File: config.mk
export PLATFORM = asap7
export DESIGN_NAME = i2c_master_ctrl
export DESIGN_NICKNAME = d
export VERILOG_FILES = /design/src/rtl/i2c_pkg.sv /design/src/rtl/i2c_bit_counter.sv /design/src/rtl/i2c_master_ctrl.sv
export SDC_FILE = /design/constraint.sdc
export NUM_CORES = 1
export LEC_CHECK = 0
export ABC_AREA = 1
export ABC_CLOCK_PERIOD_IN_PS = 785
export BUFFER_PORTS_ARGS = -buffer_cell BUFx4_ASAP7_75t_R
export CAP_MARGIN = 20
export CORE_ASPECT_RATIO = 2
export CORE_MARGIN = 1
export CORE_UTILIZATION = 45
export CORNER = TC
export CTS_CLUSTER_SIZE = 40
export DETAILED_ROUTE_END_ITERATION = 6
export PLACE_DENSITY = 0.79
export SYNTH_ARGS = -nofsm -noshare
export SYNTH_HDL_FRONTEND = slang
export SYNTH_SLANG_ARGS = --single-unit
export TNS_END_PERCENT = 1
File: constraint.sdc
# times in ps, capacitances in fF
create_clock -name i2c_scl_in -period 785 [get_ports i2c_scl_in]
set_clock_uncertainty 15 [all_clocks]
set_input_delay 39.25 -clock i2c_scl_in [delete_from_list [all_inputs] [get_ports i2c_scl_in]]
set_output_delay 39.25 -clock i2c_scl_in [all_outputs]
set_load 1 [all_outputs]
File: src/rtl/i2c_pkg.sv
// Shared I2C phase codes and per-phase pin drive, used by the sequencer and the datapath.
// Latency: n/a (constants and a pure function).
// Backpressure: n/a.
package i2c_pkg;

    localparam logic [7:0] ST_IDLE       = 8'd0;
    localparam logic [7:0] ST_START      = 8'd1;
    localparam logic [7:0] ST_ADDRESS    = 8'd2;
    localparam logic [7:0] ST_READ_ACK   = 8'd3;
    localparam logic [7:0] ST_WRITE_DATA = 8'd4;
    localparam logic [7:0] ST_READ_ACK2  = 8'd5;
    localparam logic [7:0] ST_READ_DATA  = 8'd6;
    localparam logic [7:0] ST_WRITE_ACK2 = 8'd7;
    localparam logic [7:0] ST_STOP       = 8'd8;

    // Bit index of the first (MSB) bit of every shifted byte.
    localparam logic [3:0] BIT_TOP = 4'd7;

    // Pin drive for a phase, returned as {scl_en, write_en}.
    // SCL is held high only around START/STOP and while idle. The master
    // owns SDA for START, address, write data, its own ACK and STOP.
    function automatic logic [1:0] phase_drive(input logic [7:0] st);
        logic [1:0] drv;
        case (st)
            ST_IDLE:       drv = 2'b10;
            ST_START:      drv = 2'b11;
            ST_ADDRESS:    drv = 2'b01;
            ST_READ_ACK:   drv = 2'b00;
            ST_WRITE_DATA: drv = 2'b01;
            ST_READ_ACK2:  drv = 2'b00;
            ST_READ_DATA:  drv = 2'b00;
            ST_WRITE_ACK2: drv = 2'b01;
            ST_STOP:       drv = 2'b11;
            default:       drv = 2'b10;
        endcase
        return drv;
    endfunction

endpackage

File: src/rtl/i2c_bit_counter.sv
// Bit index counter for byte shifting: loads 7, counts down, flags bit 0.
// Latency: load/decrement take effect on the next clock; last is combinational from count.
// Backpressure: none; load has priority over dec.
// Ports: clk, rst (async, active high), load, dec -> count[3:0], last (count == 0).
module i2c_bit_counter
    import i2c_pkg::*;
(
    input  logic       clk,
    input  logic       rst,
    input  logic       load,
    input  logic       dec,
    output logic [3:0] count,
    output logic       last
);

    always_ff @(posedge clk or posedge rst) begin
        if (rst) begin
            count <= BIT_TOP;
        end else if (load) begin
            count <= BIT_TOP;
        end else if (dec) begin
            count <= count - 4'd1;
        end
    end

    assign last = (count == 4'd0);

endmodule

File: src/rtl/i2c_master_ctrl.sv
// I2C master sequencer: walks START/ADDRESS/ACK/DATA/ACK/STOP and drives the datapath phase.
// Latency: accept -> first address bit 2 cycles; write of N bytes takes 12+9N cycles IDLE->IDLE.
// Backpressure: req is only taken while idle; a req during a transfer is dropped, not queued.
// Ports: i2c_scl_in (bit clock), reset; req/req_addr/req_rw/req_nbytes host request; SDA_in ACK
//   sample; state/count/i2c_scl_en/i2c_write_en/mst_ack/rw/addr to datapath; tx_next/rx_valid
//   byte strobes; busy, done pulse, sticky nack_err status.
module i2c_master_ctrl
    import i2c_pkg::*;
#(
    parameter int NB_W = 4
) (
    input  logic            i2c_scl_in,
    input  logic            reset,
    input  logic            req,
    input  logic [6:0]      req_addr,
    input  logic            req_rw,
    input  logic [NB_W-1:0] req_nbytes,
    input  logic            SDA_in,
    output logic [7:0]      state,
    output logic [3:0]      count,
    output logic            i2c_scl_en,
    output logic            i2c_write_en,
    output logic            mst_ack,
    output logic            rw,
    output logic [6:0]      addr,
    output logic            tx_next,
    output logic            rx_valid,
    output logic            busy,
    output logic            done,
    output logic            nack_err
);

    localparam logic [NB_W-1:0] ONE = {{(NB_W-1){1'b0}}, 1'b1};

    logic [NB_W-1:0] bytes_left;
    logic [NB_W-1:0] nxt_bytes;
    logic [7:0]      nxt_state;
    logic [6:0]      nxt_addr;
    logic            nxt_rw;
    logic            nxt_busy;
    logic            nxt_nack;
    logic            nxt_tx;
    logic            nxt_rx;
    logic            nxt_done;
    logic            nxt_mst_ack;
    logic            shifting;
    logic            bit_last;
    logic            cnt_dec;
    logic            cnt_load;

    // count walks 7..0 only while a byte is being shifted and sits at 7
    // everywhere else, so the datapath always sees the MSB index first.
    assign cnt_dec  = shifting && !bit_last;
    assign cnt_load = !cnt_dec;

    i2c_bit_counter u_bit_counter (
        .clk   (i2c_scl_in),
        .rst   (reset),
        .load  (cnt_load),
        .dec   (cnt_dec),
        .count (count),
        .last  (bit_last)
    );

    always_comb begin
        nxt_state = state;
        nxt_addr  = addr;
        nxt_rw    = rw;
        nxt_busy  = busy;
        nxt_nack  = nack_err;
        nxt_bytes = bytes_left;
        nxt_tx    = 1'b0;
        nxt_rx    = 1'b0;
        nxt_done  = 1'b0;
        shifting  = 1'b0;
        case (state)
            ST_IDLE: begin
                if (req && !busy) begin
                    nxt_addr  = req_addr;
                    nxt_rw    = req_rw;
                    nxt_bytes = (req_nbytes == '0) ? ONE : req_nbytes;
                    nxt_busy  = 1'b1;
                    nxt_nack  = 1'b0;
                    nxt_state = ST_START;
                end
            end
            ST_START: nxt_state = ST_ADDRESS;
            ST_ADDRESS: begin
                shifting = 1'b1;
                if (bit_last) nxt_state = ST_READ_ACK;
            end
            ST_READ_ACK: begin
                if (SDA_in) begin
                    nxt_nack  = 1'b1;
                    nxt_state = ST_STOP;
                end else if (rw) begin
                    nxt_state = ST_READ_DATA;
                end else begin
                    nxt_state = ST_WRITE_DATA;
                    nxt_tx    = 1'b1;
                end
            end
            ST_WRITE_DATA: begin
                shifting = 1'b1;
                if (bit_last) nxt_state = ST_READ_ACK2;
            end
            ST_READ_ACK2: begin
                if (bytes_left != '0) nxt_bytes = bytes_left - ONE;
                if (SDA_in) begin
                    nxt_nack  = 1'b1;
                    nxt_state = ST_STOP;
                end else if (bytes_left > ONE) begin
                    // More than one byte was left before this ACK: send another.
                    nxt_state = ST_WRITE_DATA;
                    nxt_tx    = 1'b1;
                end else begin
                    nxt_state = ST_STOP;
                end
            end
            ST_READ_DATA: begin
                shifting = 1'b1;
                if (bit_last) begin
                    nxt_state = ST_WRITE_ACK2;
                    nxt_rx    = 1'b1;
                end
            end
            ST_WRITE_ACK2: begin
                if (bytes_left != '0) nxt_bytes = bytes_left - ONE;
                nxt_state = (bytes_left > ONE) ? ST_READ_DATA : ST_STOP;
            end
            ST_STOP: begin
                nxt_state = ST_IDLE;
                nxt_busy  = 1'b0;
                nxt_done  = 1'b1;
            end
            default: begin
                nxt_state = ST_IDLE;
                nxt_busy  = 1'b0;
            end
        endcase
        // Master NACKs the final read byte so the slave releases SDA before STOP.
        nxt_mst_ack = (nxt_state == ST_WRITE_ACK2) ? (bytes_left == ONE) : 1'b1;
    end

    // Outputs are registered from the next state so pin drive and strobes
    // line up exactly with the phase code seen by the datapath.
    always_ff @(posedge i2c_scl_in or posedge reset) begin
        if (reset) begin
            state        <= ST_IDLE;
            i2c_scl_en   <= 1'b1;
            i2c_write_en <= 1'b0;
            mst_ack      <= 1'b1;
            rw           <= 1'b0;
            addr         <= 7'd0;
            tx_next      <= 1'b0;
            rx_valid     <= 1'b0;
            busy         <= 1'b0;
            done         <= 1'b0;
            nack_err     <= 1'b0;
            bytes_left   <= '0;
        end else begin
            state                      <= nxt_state;
            {i2c_scl_en, i2c_write_en} <= phase_drive(nxt_state);
            mst_ack                    <= nxt_mst_ack;
            rw                         <= nxt_rw;
            addr                       <= nxt_addr;
            tx_next                    <= nxt_tx;
            rx_valid                   <= nxt_rx;
            busy                       <= nxt_busy;
            done                       <= nxt_done;
            nack_err                   <= nxt_nack;
            bytes_left                 <= nxt_bytes;
        end
    end

endmodule

# After elaboration in Yosys (flattened, before gate mapping)

Memories as Yosys holds them, arrays and structs flattened. A register that Yosys moved wholly into a read port is not among the register bits.
Cells that the tools add are included.

Register bits: 30
Memories kept: 1
Input port bits: 16
ROM bits: 32
Word-level logic and storage cells: 77
Output and inout bits: 28

Memory list:

| memory           | words | width | rd ports | clocked after memory_dff | wr ports | RTL line      | text |
|---|---|---|---|---|---|---|---|
| (name not given) | 16    | 2     | 1        | 1                        | 0        | i2c_pkg.sv:24 | `case (st)` |

Magnitude comparators: 1
Reduce and logical (&&, ||, !) cells: 18
Add/sub/neg operators: 2
Multiplexer cells: 30
Eq/ne operators: 13
Bitwise logic cells: 1

Operators with widths:

| cell                  | count |
|---|---|
| $pmux W8 S8           | 1 |
| $eq A8 B3 Y1 const B  | 5 |
| $mux W4               | 8 |
| $mux W8               | 4 |
| $eq A8 B2 Y1 const B  | 2 |
| $mux W1               | 12 |
| $eq A8 B1 Y1 const B  | 1 |
| $eq A8 B4 Y1 const B  | 1 |
| $logic_not A4 Y1      | 2 |
| $logic_not A8 Y1      | 1 |
| $pmux W4 S2           | 1 |
| $sub A4 B1 Y4 const B | 2 |
| $reduce_or A7 Y1      | 1 |
| $pmux W1 S2           | 3 |
| $reduce_and A3 Y1     | 2 |
| $eq A4 B1 Y1 const B  | 1 |
| $gt A4 B1 Y1 const B  | 1 |
| $ne A2 B1 Y1 const B  | 2 |
| $reduce_and A2 Y1     | 2 |
| $reduce_bool A2 Y1    | 2 |
| $reduce_bool A4 Y1    | 1 |
| $reduce_or A2 Y1      | 2 |
| $reduce_or A3 Y1      | 1 |
| $logic_and A1 B1 Y1   | 2 |
| 4 further kinds       | 5 |

# Longest topological paths before layout

Gate-level depths: netlist of the first run.

Word-level depth: 6
Depth in mapped cells: 10
Gate-level depth less buffers: 9

# Cells and area by module

Synthesis of the first run repeated with hierarchy kept, for this count alone.

Cells, all modules: 198
Area total of the unflattened synthesis: 26.171 um2

By module, submodules not included:

| module          | cells an instance | area an instance (um2) | times used | sequential area each (um2) |
|---|---|---|---|---|
| i2c_master_ctrl | 170               | 22.322                 | 1          | 9.098 |
| i2c_bit_counter | 28                | 3.849                  | 1          | 1.516 |

# Worst setup path after synthesis of the first run

OpenSTA, ideal clock, no wires.

Kind: reg-to-reg
Start point: reg bytes_left[2]
End point: reg i2c_write_en
Library setup time: 24.1 ps
Arrival time: 228.2 ps
Data required time: 745.9 ps
Path slack: 517.7 ps
Clock period less this slack: 267.3 ps
Cell stages (with the launch flop): 8
Path buffers: 0
Path through: DFFASRHQNx1 NAND3x1 INVx1 NOR2x1 NOR2x1 AOI21x1 NOR3x1 OAI21x1

Cells in the longest elaborated chain, start to end: 4
Elaborated cells on any way between the ends: 5
Classes of those cells: order compare (1); mux (4)

RTL lines:

| what                     | RTL line                                       | text |
|---|---|---|
| start: declaration       | i2c_master_ctrl.sv:35                          | `logic [NB_W-1:0] bytes_left;` |
| start signal: assignment | i2c_master_ctrl.sv:172                         | `bytes_left <= nxt_bytes;` |
| $gt A4 B1 Y1 (*)         | i2c_master_ctrl.sv:112, i2c_master_ctrl.sv:129 |  |
| $mux W4                  | i2c_master_ctrl.sv:112                         | `end else if (bytes_left > ONE) begin` |
| $mux W4                  | i2c_master_ctrl.sv:109                         | `if (SDA_in) begin` |
| $pmux W8 S8 (*)          | i2c_master_ctrl.sv:76                          | `case (state)` |
| end: declaration         | i2c_master_ctrl.sv:22                          | `output logic i2c_write_en,` |

Mark *: on every way between the ends. The rest lies on a longest branch, timed or not.
A chain may end at the register's enable or synchronous reset.

# Final worst setup path of the first run

Start point: reg state[0]
End point: reg bytes_left[0]

Cells in the longest elaborated chain, start to end: 4
Elaborated cells on any way between the ends: 9
Classes of those cells: eq/ne (4); mux (1); reduce/logical (4)

RTL lines:

| what                                                         | RTL line               | text |
|---|---|---|
| start: declaration                                           | i2c_master_ctrl.sv:19  | `output logic [7:0] state,` |
| start signal: assignment                                     | i2c_master_ctrl.sv:162 | `state <= nxt_state;` |
| $eq A8 B3 Y1                                                 | i2c_master_ctrl.sv:76  |  |
| $reduce_or A2 Y1 (no line)                                   | n/a                    |  |
| $ne A2 B1 Y1 (no line) or $reduce_bool A2 Y1 (tied branches) | n/a                    |  |
| $reduce_and A3 Y1 (no line)                                  | n/a                    |  |

Several ways; a longest one is shown, not always the timed one.

==> metrics.txt, run 1 <==
synthesis-stage register bit count=28; final WL=between 400 and 500 um; Die Width=7.18 um; Initial DRT Pass Iterations=3; Worst setup SP type=flop; max-slew violation count=0; Final setup viols=0; largest net degree at the start of global routing=29; first-pass GRT wire length=~720 um; CTS Sinks=28; Mapped Area=24.2 um2; H-tree depth=1; R2R setup slack=roughly 440 ps; worst-path cell chain=NAND2x2, NOR3x2, INVx1, OAI21x1, INVx1, AO22x2; sequential fraction of the synthesis area=roughly 44%; CTS Root Cell=BUFx2; io pins=44; Setup crit start=state[0]$_DFF_PP0_; Area Growth Syn to Fin=31.7%; Worst Max-Slew Pin Slew=123 ps; ratio of cells with drive above 1 in the final layout=31.6%; CTS Buffer Depth=2; Synthesis Warnings=1; TritonCTS Buffers=3; DP Wirelength=344 um; CTS resizes=0; Initial Util=45.9%; GRT Util Overall=6.29%; standby leakage power=around 28 nW; Post-Place Cells=313; critical path's largest stage delay=116 ps; Crit Path Class=flop to flop; Power Dens Cells=between 1500 and 2000 nW/um2; vias in the first global route=1719; crit path max fanout=19; R2R Path Start=state[0]$_DFF_PP0_; FP Rows=38; CP endpoint kind=flop; hold violation count in the final report=0; RSZ-0062 raised after global routing=no; post-CTS setup buffers=0; DIE HEIGHT=between 10 and 15 um; Hold Crit Class=input pin to async pin; CORE AREA=52.6 um2; Req. time, crit path=slightly above 800 ps; Final Cell Area=31.8 um2; vias per std cell=4.90; aggregate global routing overflow=0; non-filler cells, final=326; CP max-delay cell=DFFASRHQNx1; outcome=completed; ANT nets after route=0; max_cap viols=0; worst path bufs/invs=2; DP Area=30.8 um2; Clk pin slew, worst setup/hold paths=45 ps; DIE AREA=88.8 um2; antenna diode count=0; worst skew pair latency=51 ps; Tcrit/Tclk final=roughly 44%; IO Port Bufs=39; CTS tree=done; Final Wtd Congestion=about 0.52; CP top delay family=flip-flops; Slew Limit Headroom=61.6%; most frequent CP cell=INVx1; Peak Freq=2.89 GHz; initial drt markers=38; Worst VDD drop=0.944 mV; Nets=267; WL/cell=1.30 um; Tot Pwr=between 50 and 60 uW; via count=1596; Post-CTS Hold Fix Bufs=9; Synth Instances=177; crit path DAT=368 ps; Distinct cells, synth=34; final critical-path required period=346 ps; DRC errors left=0; Synth Area per Inst=0.137 um2; final setup TNS=0 ps
-- cells by family (layout without fill, tap and decap cells) --
| kind of cell | after synthesis | count (layout) | synth area share, % |
|---|---|---|---|
| simple gates | 64 | 64 | 28.1 |
| buf+inv | 48 | 91 | 11.7 |
| compound gates | 34 | 34 | 15.3 |
| flops | 28 | 28 | 43.9 |
| other cells | 2 | 32 | 0.362 |
| xor+xnor | 1 | 1 | 0.663 |
-- cells in the final DEF (no fill, tap or decap) --
cell / count
AND2x2: 7
AND2x4: 1
AND3x1: 2
AND4x1: 1
AO21x1: 17
AO22x2: 1
AOI211x1: 1
AOI21x1: 3
AOI221x1: 1
AOI22x1: 1
BUFx2: 12
BUFx3: 1
BUFx4: 39
BUFx8: 1
DFFASRHQNx1: 28
INVx1: 34
INVx3: 2
INVx4: 1
INVx6: 1
NAND2x1: 18
NAND2x2: 3
NAND3x1: 3
NAND3x2: 1
NOR2x1: 21
NOR2x2: 3
NOR3x1: 2
NOR3x2: 1
OA211x2: 1
OA21x2: 3
OAI21x1: 4
OAI22x1: 2
OR3x1: 1
TIEHIx1: 28
TIELOx1: 4
XOR2x2: 1
-- cell type report --
class | instances | area, um2
clock buffers | 4 | 0.394
fillers | 285 | 20.8
inverters | 38 | 1.84
multi-input cells | 99 | 10.6
flip-flops and latches | 28 | 10.6
well taps | 76 | 2.22
tie cells | 32 | 1.40
repair buffers | 49 | 4.72
-- worst register-to-register path, stage delays in order, from the launching register on --
cell and delay, ps:
DFFASRHQNx1 116, NAND2x2 42, NOR3x2 48, INVx1 31, OAI21x1 29, INVx1 24
AO22x2 27
-- sequential cells by signal (all words and copies together) (netlist names), 4 cells and up --
name / flops
bytes_left: 4
u_bit_counter.count: 4
state: 4
addr: 7
-- Yosys cell counts (all sizes together) --
library cell,instances,share of area [%]
AOI211,1,0.72
NOR3,3,2.5
AO21,17,6.2
AO22,1,0.60
NOR2,24,9.4
AND4,1,0.42
OA21,3,1.3
AND2,8,3.1
AOI21,3,1.4
BUF,10,4.1
NAND3,4,3.2
DFFASRHQN,28,44
OAI22,2,1.2
TIELO,1,0.18
AOI22,1,0.60
OR3,1,0.36
OA211,1,0.48
INV,38,7.6
AND3,2,0.72
NAND2,21,8.3
OAI21,4,1.9
XOR2,1,0.66
AOI221,1,0.84
TIEHI,1,0.18
-- worst paths after layout --
kind / end / cells past startpoint
max: bytes_left[0]$_DFFE_PP0P_ / 6
min: addr[1]$_DFFE_PP0P_ / 3
max reg2reg: bytes_left[0]$_DFFE_PP0P_ / 6
min reg2reg: u_bit_counter.count[3]$_DFF_PP0_ / 1
max in group asynchronous: i2c_scl_en$_DFF_PP1_ / 3
min in group i2c_scl_in: addr[4]$_DFFE_PP0P_ / 3
-- power breakdown --
group	total (mW)	leakage (nW)	internal (mW)	switching, mW
clock network	0.0202	0.443	0.00825	0.0120
logic	0.00548	22.9	0.00255	0.00290
registers	0.0290	4.88	0.0290	0
-- stage by stage --
step           hold slack, ps  utilization, %  setup WS [ps]
3_3_place_gp             44.4            58.5            451
4_1_cts                  4.24            60.5            440
3_5_place_dp             43.8            58.5            440
2_1_floorplan            30.8               -            518
5_1_grt                  6.23            60.5            421
6_report                 2.05            60.5            439
-- routing by layer --
layer | global-route usage [%] | part of all wire, % | routed length, um
M7 | 0 | 0 | 0
M6 | 0 | 0 | 0
M5 | 2.36 | 4.5 | 19
M4 | 2.95 | 10 | 43
M3 | 13.1 | 52 | 219
M2 | 12.4 | 33 | 140
Note: power is estimated with default switching activity, not from simulation.
==> run 2: changes to the inputs <==
Settings changed: ABC_CLOCK_PERIOD_IN_PS 785 to 280, PLACE_DENSITY 0.79 to 0.81.
Clock period 785 ps to 280 ps, I/O delays scaled along.
==> metrics.txt, run 2 (synthesis gave the netlist of run 1 again) <==
DIE AREA=88.8 um2 (unchanged); WL M2=152 um (+8.6%); Power Dens Cells=4210 nW/um2 (+140%); Tcrit/Tclk final=97.7% (+54 points); internal power=104 uW (+160%); Worst Max-Slew Pin Slew=147 ps (+24.1 ps); worst skew pair latency=53 ps (+2 ps); WL/cell=1.25 um (-4.0%); Biggest register=addr; Req. time, crit path=300 ps (-508 ps); CORE AREA=52.6 um2 (unchanged); vias per std cell=4.89 (about the same); most frequent CP cell=NOR2x1; Peak Freq=3.66 GHz (+26%); CTS Buffer Depth=2 (unchanged); IO Port Bufs=39 (unchanged); hold violation count in the final report=0 (unchanged); Nets=311 (+16%); DIE HEIGHT=12.4 um (unchanged); DRC errors left=0 (unchanged); Initial DRT Pass Iterations=3 (unchanged); M3 WL=261 um (+19%); NetSw=45.1 uW (+200%); max FFs per register=7 (unchanged); critical path's largest stage delay=86 ps (-30 ps); Final Wtd Congestion=0.506 (-2.2%); commonest non-fill, non-tap cells in the layout=BUFx4, BUFx2, INVx1, DFFASRHQNx1, TIEHIx1; CP top delay family=simple AND/OR/NAND/NOR gates; via count=1811 (+13%); Gate power share=13.0% (+3.0 points); max layer used=M5; initial drt markers=25 (-34%); CTS Root Cell=BUFx2; DP Area=31.7 um2 (+2.8%); Clk network pwr share=32.6% (-4.4 points); Crit Path Class=flop to flop; Slew Limit Headroom=54.1% (-7.5 points); CTS Sinks=28 (unchanged); WL M4=28 um (-35%); antenna diode count=0 (unchanged); pre-CTS WS=-5.69 ps (-446 ps); standby leakage power=34.9 nW (+24%); io pins=44 (unchanged); DP Wirelength=347 um (+0.96%); largest net degree at the start of global routing=18 (-38%); max-slew violation count=0 (unchanged); Area Growth Syn to Fin=46.9%; CP endpoint kind=flop; ratio of cells with drive above 1 in the final layout=42.2% (+11 points); GRT Util Overall=6.65% (+0.36 points); max_cap viols=0 (unchanged); FP Rows=38 (unchanged); final critical-path required period=274 ps (-72.1 ps); H-tree depth=1 (unchanged); worst path bufs/invs=1 (-1); CP max-delay cell=DFFASRHQNx1; Worst VDD drop=2.84 mV (+200%); RSZ-0062 raised after global routing=yes; final WL=461 um (+9.0%); first-pass GRT wire length=778 um (+7.8%); Final setup viols=0 (unchanged); Worst setup SP type=flop; Switching Fraction=30.2% (+3.0 points); Initial Util=45.9% (unchanged); Hold Crit Class=input pin to flop; Die Width=7.18 um (unchanged); Final Cell Area=35.5 um2 (+12%); Tot Pwr=149 uW (+170%); Clk pin slew, worst setup/hold paths=49 ps (+5 ps); outcome=completed; commonest non-fill, non-tap cell in the layout=BUFx4; aggregate global routing overflow=0 (unchanged); TritonCTS Buffers=3 (unchanged); worst setup margin=6.42 ps (-433 ps); crit path max fanout=6 (-13); ANT nets after route=0 (unchanged); sequential power share=54.4% (+1.4 points); crit path DAT=294 ps (-75 ps); worst-path cell chain=NAND3x2, INVx1, NOR2x1, NOR2x1, AOI21x1, NOR3x1, OAI21x1; vias in the first global route=1822 (+6.0%); CTS tree=done
## run 2: cell count changes in the layout (fill, tap and decap cells not counted)
cell	change
NAND3x1	-1
BUFx2	+25
NAND3x2	+1
BUFx8	-1
BUFx6f	+3
BUFx3	+16
INVx3	+1
## run 2: cell type report
type,instances,area [um2]
Inverter,38,1.84
Fill cell,275,17.1
Sequential cell,28,10.6
Clock inverter,1,0.0729
Tap cell,76,2.22
Tie cell,32,1.40
Multi-Input combinational cell,99,10.8
Timing Repair Buffer,93,8.38
Clock buffer,3,0.219
## run 2: what timing repair did
item / 4_1_cts / 5_1_grt
setup buffers: 3 / 8
gates resized for setup: 1 / 0
cloned: 0 / 0
hold buffers: 34 / 0
pin swaps: 0 / 6
endpoints found under the setup margin: 1 / 1
hold endpoints to repair: 22 / 0
## run 2: power groups by stage
| stage | Sequential [mW] | Clock, mW | Combinational (mW) |
|---|---|---|---|
| after floorplan | 0.0847 | 0 | 0.00712 |
| after global placement | 0.0846 | 0 | 0.0134 |
| after detailed placement | 0.0846 | 0 | 0.0135 |
| after CTS | 0.0813 | 0.0495 | 0.0192 |
| after global routing | 0.0813 | 0.0518 | 0.0207 |
| final | 0.0813 | 0.0487 | 0.0195 |
## run 2: per-layer routing
metal | track usage, % | vias to the layer above
M1 | - | 733
M7 | 0 | -
M2 | 13.5 | 971
M4 | 1.81 | 26
M5 | 1.89 | 0
M3 | 14.9 | 81
M6 | 0 | 0
## run 2: final timing paths
check	to	from	cells past startpoint	slack, ps
max	i2c_write_en$_DFF_PP0_	bytes_left[3]$_DFFE_PP0P_	7	6
min	bytes_left[2]$_DFFE_PP0P_	req_nbytes[2]	4	2
max reg2reg	i2c_write_en$_DFF_PP0_	bytes_left[3]$_DFFE_PP0P_	7	6
min reg2reg	u_bit_counter.count[3]$_DFF_PP0_	u_bit_counter.count[3]$_DFF_PP0_	1	44
max in group asynchronous	addr[3]$_DFFE_PP0P_	reset	5	152
min in group asynchronous	state[3]$_DFF_PP0_	reset	4	15
## run 2: worst register-to-register path: stages, from the launching register on
cell	delay, ps
DFFASRHQNx1	86
NAND3x2	36
INVx1	22
NOR2x1	21
NOR2x1	24
AOI21x1	19
NOR3x1	19
OAI21x1	14
## run 2: metrics by stage
step           utilization, %  TNS (ps)  cells  hold slack [ps]
2_1_floorplan               -         0    207             5.50
3_3_place_gp             60.1         0    321             31.2
3_5_place_dp             60.1     -5.69    321             31.5
4_1_cts                  66.1         0    362            0.332
5_1_grt                  67.5     -2.14    370            0.529
6_report                 67.5         0    370             1.93
